**src/rtl/mem_stage_lsu.sv**
```systemverilog
// rtl/mem_stage_lsu.sv - MEM-stage load/store unit: bus handshake FSM, lane alignment and MEM/WB register
module mem_stage_lsu #(
  parameter int XLEN   = 32,
  parameter int REG_AW = 5
) (
  input  logic              clk,
  input  logic              reset,
  // EX/MEM pipeline fields
  input  logic              RegWriteM,
  input  logic              MemWriteM,
  input  logic [1:0]        ResultSrcM,
  input  logic [2:0]        funct3M,
  input  logic [XLEN-1:0]   ALUResultM,
  input  logic [XLEN-1:0]   WriteDataM,
  input  logic [REG_AW-1:0] RdM,
  input  logic [XLEN-1:0]   PCPlus4M,
  // data bus request channel
  output logic              req_valid,
  input  logic              req_ready,
  output logic              req_we,
  output logic [XLEN-1:0]   req_addr,
  output logic [XLEN-1:0]   req_wdata,
  output logic [3:0]        req_be,
  // data bus response channel
  input  logic              rsp_valid,
  input  logic [XLEN-1:0]   rsp_rdata,
  // pipeline control
  output logic              stall_o,
  output logic              misalign_o,
  // MEM/WB pipeline register
  output logic              RegWriteW,
  output logic [1:0]        ResultSrcW,
  output logic [XLEN-1:0]   ReadDataW,
  output logic [XLEN-1:0]   ALUResultW,
  output logic [REG_AW-1:0] RdW,
  output logic [XLEN-1:0]   PCPlus4W
);

  typedef enum logic [1:0] {
    IDLE = 2'd0,
    REQ  = 2'd1,
    WAIT = 2'd2
  } state_t;

  state_t state, state_next;

  logic       is_load;
  logic       mem_op;
  logic       size_b;
  logic       size_h;
  logic       size_w;
  logic       misaligned;
  logic [1:0] lane;

  // Classify the access: byte/half by funct3[1:0], every other encoding behaves as a word
  always_comb begin
    lane       = ALUResultM[1:0];
    is_load    = (ResultSrcM == 2'b01);
    mem_op     = MemWriteM | is_load;
    size_b     = (funct3M[1:0] == 2'b00);
    size_h     = (funct3M[1:0] == 2'b01);
    size_w     = !size_b && !size_h;
    misaligned = mem_op & ((size_h & lane[0]) | (size_w & (lane != 2'b00)));
  end

  // Request fields follow EX/MEM directly; the stall keeps them steady for the whole handshake
  always_comb begin
    req_addr  = {ALUResultM[XLEN-1:2], 2'b00};
    req_we    = MemWriteM;
    req_be    = 4'b1111;
    req_wdata = WriteDataM;
    if (size_b) begin
      req_be    = 4'b0001 << lane;
      req_wdata = {4{WriteDataM[7:0]}};
    end else if (size_h) begin
      req_be    = 4'b0011 << {lane[1], 1'b0};
      req_wdata = {2{WriteDataM[15:0]}};
    end
  end

  logic [7:0]      byte_sel;
  logic [15:0]     half_sel;
  logic [XLEN-1:0] load_data;

  // Pick the addressed lane out of the read word and extend it; funct3[2] selects zero-extension
  always_comb begin
    case (lane)
      2'd0:    byte_sel = rsp_rdata[7:0];
      2'd1:    byte_sel = rsp_rdata[15:8];
      2'd2:    byte_sel = rsp_rdata[23:16];
      default: byte_sel = rsp_rdata[31:24];
    endcase
    half_sel = lane[1] ? rsp_rdata[31:16] : rsp_rdata[15:0];
    if (size_b)
      load_data = {{24{~funct3M[2] & byte_sel[7]}}, byte_sel};
    else if (size_h)
      load_data = {{16{~funct3M[2] & half_sel[15]}}, half_sel};
    else
      load_data = rsp_rdata;
  end

  // Bus FSM state register
  always_ff @(posedge clk or posedge reset) begin
    if (reset)
      state <= IDLE;
    else
      state <= state_next;
  end

  // Bus FSM next state, handshake and stall generation
  always_comb begin
    state_next = state;
    req_valid  = 1'b0;
    stall_o    = 1'b0;
    misalign_o = 1'b0;
    case (state)
      IDLE: begin
        if (misaligned) begin
          misalign_o = 1'b1;
        end else if (mem_op) begin
          req_valid  = 1'b1;
          stall_o    = 1'b1;
          state_next = req_ready ? WAIT : REQ;
        end
      end
      REQ: begin
        req_valid = 1'b1;
        stall_o   = 1'b1;
        if (req_ready)
          state_next = WAIT;
      end
      WAIT: begin
        if (rsp_valid)
          state_next = IDLE;
        else
          stall_o = 1'b1;
      end
      default: state_next = IDLE;
    endcase
  end

  logic retire_load;

  // Read data is only captured when a load's response completes; stores ignore rsp_rdata
  always_comb begin
    retire_load = (state == WAIT) & rsp_valid & is_load & ~MemWriteM;
  end

  // MEM/WB register: advance when not stalled, otherwise inject a bubble and hold the rest
  always_ff @(posedge clk or posedge reset) begin
    if (reset) begin
      RegWriteW  <= 1'b0;
      ResultSrcW <= 2'b00;
      ReadDataW  <= '0;
      ALUResultW <= '0;
      RdW        <= '0;
      PCPlus4W   <= '0;
    end else if (stall_o) begin
      RegWriteW <= 1'b0;
    end else begin
      RegWriteW  <= RegWriteM & ~misalign_o;
      ResultSrcW <= ResultSrcM;
      ALUResultW <= ALUResultM;
      RdW        <= RdM;
      PCPlus4W   <= PCPlus4M;
      if (retire_load)
        ReadDataW <= load_data;
    end
  end

endmodule

```
**config.mk**
```make
export PLATFORM = asap7
export DESIGN_NAME = mem_stage_lsu
export DESIGN_NICKNAME = d
export VERILOG_FILES = /design/src/rtl/mem_stage_lsu.sv
export SDC_FILE = /design/constraint.sdc
export NUM_CORES = 1
export LEC_CHECK = 0
export BUFFER_PORTS_ARGS = -buffer_cell BUFx4_ASAP7_75t_R
export CORE_ASPECT_RATIO = 1.4
export CORE_MARGIN = 2
export CORE_UTILIZATION = 40
export CORNER = TC
export CTS_BUF_LIST = BUFx8_ASAP7_75t_R
export DETAILED_ROUTE_END_ITERATION = 10
export PLACE_DENSITY = 0.78
export SLEW_MARGIN = 20
export SYNTH_ARGS = -nofsm -noshare
export SYNTH_HDL_FRONTEND = slang
export SYNTH_SLANG_ARGS = --single-unit
```
**constraint.sdc**
```tcl
# times in ps, capacitances in fF
create_clock -name clk -period 440 [get_ports clk]
set_input_delay 88 -clock clk [delete_from_list [all_inputs] [get_ports clk]]
set_output_delay 88 -clock clk [all_outputs]
set_load 2 [all_outputs]
```
==> run summary, run 1 <==
Hold Crit Class - flop to flop
Die Ht - 21.6 µm
Synth cell types - 28
Detailed Place HPWL - 2320 µm
CP Capture Type - output port
First-pass GRT wire length - 4240 µm
Maximum VDD drop - 3060 µV
GR Overflow Total - 0
Area Growth Syn to Fin - 41.4%
Crit Path Class - input pin to output port
Worst EP arrival - 277 ps
Tcrit/Tclk final - 82.9%
M4 Wirelength - 485 µm
Clock Path Buffers - 2
Max H-tree Level - 3
Final Hold Fails - 0
CP cell instances - BUFx4, INVx1, BUFx6f, AO21x1, BUFx4
Delay-heaviest family, CP - buffers and inverters
CTS Sinks - 106
Clock transition at path regs - 19 ps
CP max FO - 26
Max Cap Viol - 0
WL/cell - 2.43 µm
Final net count - 1197
M3 wire length - 1280 µm
Leakage - 0.0956 µW
DR iter-0 viols - 224
Final WS setup - 75.2 ps
Die ar. - 359 µm²
IO Count - 320
Req. time, crit path - 352 ps
Filler Cell Count - 1146
Max Clock Skew - 2.99 ps
Avg Synthesized Cell Area - 0.127 µm²
Vias in the first global route - 7085
Worst path bufs/invs - 4
Area leader, netlist - DFFASRHQNx1
Clock Latency Late Sink - 55 ps
Slew headroom - 32.9%
Clock root buffer - BUFx8
Largest net degree at the start of global routing - 73
Setup tns final - 0 ps
Hold buffers post-CTS - 0
Vias/cell - 6.51
Yosys reg bits - 106
Mapped Area - 88.7 µm²
Slew Viols, Final - 0
Most frequent cells in the layout - BUFx4, INVx1, AO21x1
Post-Syn Instances - 696
Share of layout cells above drive strength 1 - 39.6%
Total Routing Usage GR - 9.44%
ANT nets after route - 0
Yosys warns - 1
M2 wire length - 948 µm
Core footprint - 216 µm²
Row Count - 64
Post-layout minimum cycle time - 365 ps
Unrepaired setup endpoints after global routing - false
Crit-path max cell delay - 53 ps
Initial Util - 41.0%
Final setup vio count - 0
PortBufs - 317
Worst Tran Pin Value - 215 ps
Critical path launch point type - input pin
Crit path top cell by count - BUFx4
Post-synthesis sequential area ratio - 45.3%
First drt pass iteration count - 4
Clock tree from TritonCTS - done
Status - finished clean
Post_cts resized - 0
Pwr dens - 9580 mW/mm²
Top area cells in the synthesized netlist - DFFASRHQNx1, AO21x1, AND3x1
Via count - 7714
CP max-delay cell - INVx1
Max Fclk - 2.74 GHz
Ant diodes - 0
Pre-CTS worst setup slack - 48.4 ps
Most common cell after layout, fill and taps aside - BUFx4
Synth top area share - 45.3%
CTS Buf Count - 9
Residual DRC count - 0
RePlAce Congestion - 0.596
Total setup buffers inserted after CTS - 0
Post-Route WL - 2880 µm
Die X-Extent - 16.6 µm
-- where the power goes --
| part | total [µW] | internal [µW] | switching (µW) | leakage (µW) |
|---|---|---|---|---|
| clock network | 179 | 82.2 | 96.7 | 0.00280 |
| logic | 585 | 312 | 273 | 0.0741 |
| registers | 438 | 395 | 42.4 | 0.0187 |
| total | 1200 | 789 | 412 | 0.0956 |
-- worst paths after layout --
path / end / depth (start not counted) / slack [ps] / from
min reg2reg: ReadDataW[15] / 1 / 56 / ReadDataW[15]
min in group asynchronous: PCPlus4W[4] / 2 / 65 / reset
max in group asynchronous: ReadDataW[5] / 3 / 228 / reset
min: ReadDataW[15] / 1 / 56 / ReadDataW[15]
max: req_wdata[31] / 5 / 75 / funct3M[1]
max reg2reg: RdW[1] / 5 / 132 / state[0]
-- synth_stat cells (all sizes together) --
library cell	instances
AND2	37
AND3	82
AND4	9
AO21	126
AO221	1
AO32	2
AOI21	9
AOI22	25
BUF	90
DFFASRHQN	106
INV	131
NAND2	37
NOR2	1
OA21	3
OA211	21
OA22	1
OAI21	7
OR2	2
OR3	3
OR4	1
TIEHI	1
TIELO	1
-- final cells by class --
class | count | area, µm² | share of cell area [%]
Multi-Input combinational cell | 367 | 35.2 | 28.0
Inverter | 131 | 5.77 | 4.60
Tie cell | 108 | 4.72 | 3.77
Tap cell | 128 | 3.73 | 2.98
Timing Repair Buffer | 330 | 33.7 | 26.9
Clock buffer | 10 | 1.75 | 1.39
Sequential cell | 106 | 40.2 | 32.0
Clock inverter | 5 | 0.379 | 0.302
-- worst reg2reg max path: cells and delay by family, from the launching register on --
family          cells  stage delay, ps
buf+inv             1              80
flops               1              80
compound gates      2              44
simple gates        2              87
-- per-stage QoR --
| step | total power (µW) | hold slack (ps) | cell area (µm²) | util [%] | cells |
|---|---|---|---|---|---|
| finish | 1200 | 56.3 | 125 | 57.9 | 1185 |
| global route | 1250 | 54.3 | 125 | 57.9 | 1185 |
| CTS | 1210 | 56.1 | 125 | 57.9 | 1185 |
| detailed placement | 1030 | 57.3 | 123 | 57.0 | 1170 |
| global placement | 1030 | 57.2 | 123 | 57.0 | 1170 |
| floorplan | 782 | 55.2 | 93.3 | - | 802 |
-- registers in the layout, summed over array words and instances, names as in the netlist --
register    flops
PCPlus4W       32
ALUResultW     32
ReadDataW      32
RegWriteW       1
RdW             5
state           2
ResultSrcW      2
-- cell families (layout without fill, tap and decap cells) --
logic type / after synthesis / after routing / synth area share [%]
flip-flops: 106 / 106 / 45.3
other: 2 / 108 / 0.0986
AO/OA/AOI/OAI: 195 / 195 / 22.4
AND/OR/NAND/NOR: 172 / 172 / 17.2
buffers and inverters: 221 / 476 / 15.0
-- routing by layer --
metal | GRT usage (%) | vias to the layer above | share of wire, %
M4 | 6.60 | 142 | 17
M1 | - | 2826 | -
M6 | 0 | 0 | 0
M2 | 18.8 | 4029 | 33
M5 | 3.30 | 2 | 5.8
M7 | 0 | - | 0
M3 | 17.8 | 715 | 44
Power figures use the tool's default switching activity.
==> inputs of run 2 (changes only) <==
Clock period 440 ps to 345 ps, I/O delays scaled along.
==> run 2 against run 1 <==
- flip-flop and latch count unchanged
- die area unchanged
- routed wire length decreased by 0.69%
- critical path type is now flop to output port
- design area increased by 1.3%
- hold slack got worse by 18 ps
==> run summary, run 2 (synthesis gave the netlist of run 1 again) <==
First-pass GRT wire length - 4210 µm (-0.54%)
Worst hold stages - 2 (+1)
DR iter-0 viols - 240 (+7.1%)
Row Count - 64 (unchanged)
Vias/cell - 6.35 (-2.4%)
Psw - 534 µW (+30%)
Largest net degree at the start of global routing - 72 (-1.4%)
CP max FO - 6 (-77%)
Crit Path Class - flop to output port
M2 wire length - 912 µm (-3.8%)
Req. time, crit path - 276 ps (-76 ps)
Die X-Extent - 16.6 µm (unchanged)
Clock share of power - 15.1% (+0.2 points)
CTS Sinks - 106 (unchanged)
Post-layout minimum cycle time - 316 ps
Final WS setup - 28.8 ps (-46.4 ps)
M4 Wirelength - 498 µm (+2.7%)
CP Capture Type - output port
ANT nets after route - 0 (unchanged)
Final setup vio count - 0 (unchanged)
GR Overflow Total - 0 (unchanged)
Leakage - 0.0973 µW (+1.8%)
Detailed Place HPWL - 2360 µm (+1.8%)
Worst EP arrival - 247 ps (-30 ps)
Clock tree from TritonCTS - done
Clock root buffer - BUFx8
Status - finished clean
Final Hold Fails - 0 (unchanged)
Total setup buffers inserted after CTS - 0 (unchanged)
IO Count - 320 (unchanged)
RePlAce Congestion - 0.591 (-0.94%)
Clock Path Buffers - 2 (unchanged)
Largest regs - ALUResultW x32, PCPlus4W x32, ReadDataW x32
First drt pass iteration count - 4 (unchanged)
Die Ht - 21.6 µm (unchanged)
Gate power share - 48.6% (about the same)
Residual DRC count - 0 (unchanged)
Int Power - 1000 µW (+27%)
Via count - 7605 (-1.4%)
Slew Viols, Final - 0 (unchanged)
CTS Buf Count - 9 (unchanged)
Max Cap Viol - 0 (unchanged)
Critical path launch point type - flop
Tcrit/Tclk final - 91.7%
M3 wire length - 1280 µm (+0.47%)
Hold Crit Class - input pin to flop
Most common cell after layout, fill and taps aside - BUFx4
PortBufs - 317 (unchanged)
Final net count - 1208 (+0.92%)
WL/cell - 2.39 µm (-1.7%)
Sw frac - 34.7% (+0.43 points)
Vias in the first global route - 7119 (+0.48%)
Slew headroom - 55.6% (+23 points)
Pwr dens - 12100 mW/mm² (+27%)
Max H-tree Level - 3 (unchanged)
Die ar. - 359 µm² (unchanged)
Share of layout cells above drive strength 1 - 40.4% (+0.77 points)
Unrepaired setup endpoints after global routing - false
Pre-CTS worst setup slack - 32.4 ps (-16.1 ps)
Initial Util - 41.0% (unchanged)
Core footprint - 216 µm² (unchanged)
Post-Route WL - 2860 µm (-0.69%)
Max Clock Skew - 3.21 ps (+0.224 ps)
Worst reg-to-reg path cell count - 6 (+1)
Setup tns final - 0 ps (unchanged)
Clock transition at path regs - 21 ps (+2 ps)
Max Fclk - 3.16 GHz
Part of the power in registers - 36.2% (-0.2 points)
Worst Tran Pin Value - 142 ps (-72.9 ps)
Clock Latency Late Sink - 56 ps (about the same)
Most frequent cells in the layout - BUFx4, INVx1, AO21x1
Total Routing Usage GR - 9.42% (-0.020 points)
Ant diodes - 0 (unchanged)
Post_cts resized - 0 (unchanged)
Hold buffers post-CTS - 0 (unchanged)
Area Growth Syn to Fin - 43.2%
Maximum VDD drop - 3830 µV (+25%)
==> run 2: worst max-delay path, stage by stage (launching register included) <==
cell and delay [ps]:
DFFASRHQNx1 80, NAND2x1 21, AO21x2 37, NAND2x2 15, INVx1 9, BUFx4 27
==> run 2: area by class of cell <==
cell class	count	area, µm²
flip-flops and latches	106	40.2
tie cells	108	4.72
repair buffers	341	34.8
multi-input cells	367	35.2
well taps	128	3.73
clock inverters	7	1.05
fillers	1198	89.5
clock buffers	9	1.57
inverters	131	5.77
==> run 2: layer usage <==
layer / track usage (%) / vias up / share of wire (%)
M6: 0 / 0 / 0
M4: 7.50 / 140 / 17
M1: - / 2849 / -
M2: 17.7 / 3945 / 32
M3: 18.1 / 669 / 45
M7: 0 / - / 0
M5: 3.20 / 2 / 5.7
==> run 2: path summary, 6_finish.rpt <==
path                                      end          start  slack [ps]
worst max register to register  ReadDataW[24]       state[1]          69
worst min register to register  ReadDataW[12]  ReadDataW[12]          56
min in group asynchronous        PCPlus4W[10]          reset          48
worst max-delay path                  stall_o       state[0]          29
max in group asynchronous        ReadDataW[0]          reset         198
worst min-delay path             PCPlus4W[29]   PCPlus4M[29]          38
==> run 2: power groups by stage <==
stage	sequential, µW	clock [µW]	combinational, µW
2_1_floorplan	562	0	435
3_3_place_gp	567	0	749
3_5_place_dp	570	0	754
4_1_cts	560	237	756
5_1_grt	565	248	785
6_report	558	233	749
==> run 2: stage by stage <==
step	hold WS, ps	utilization [%]	total power (µW)	instance area, µm²	std cells
2_1_floorplan	55.2	-	997	93.4	802
3_3_place_gp	56.9	57.5	1320	124	1181
3_5_place_dp	57.4	57.5	1320	124	1181
4_1_cts	36.2	58.7	1550	127	1197
5_1_grt	34.7	58.7	1600	127	1197
6_report	37.9	58.7	1540	127	1197
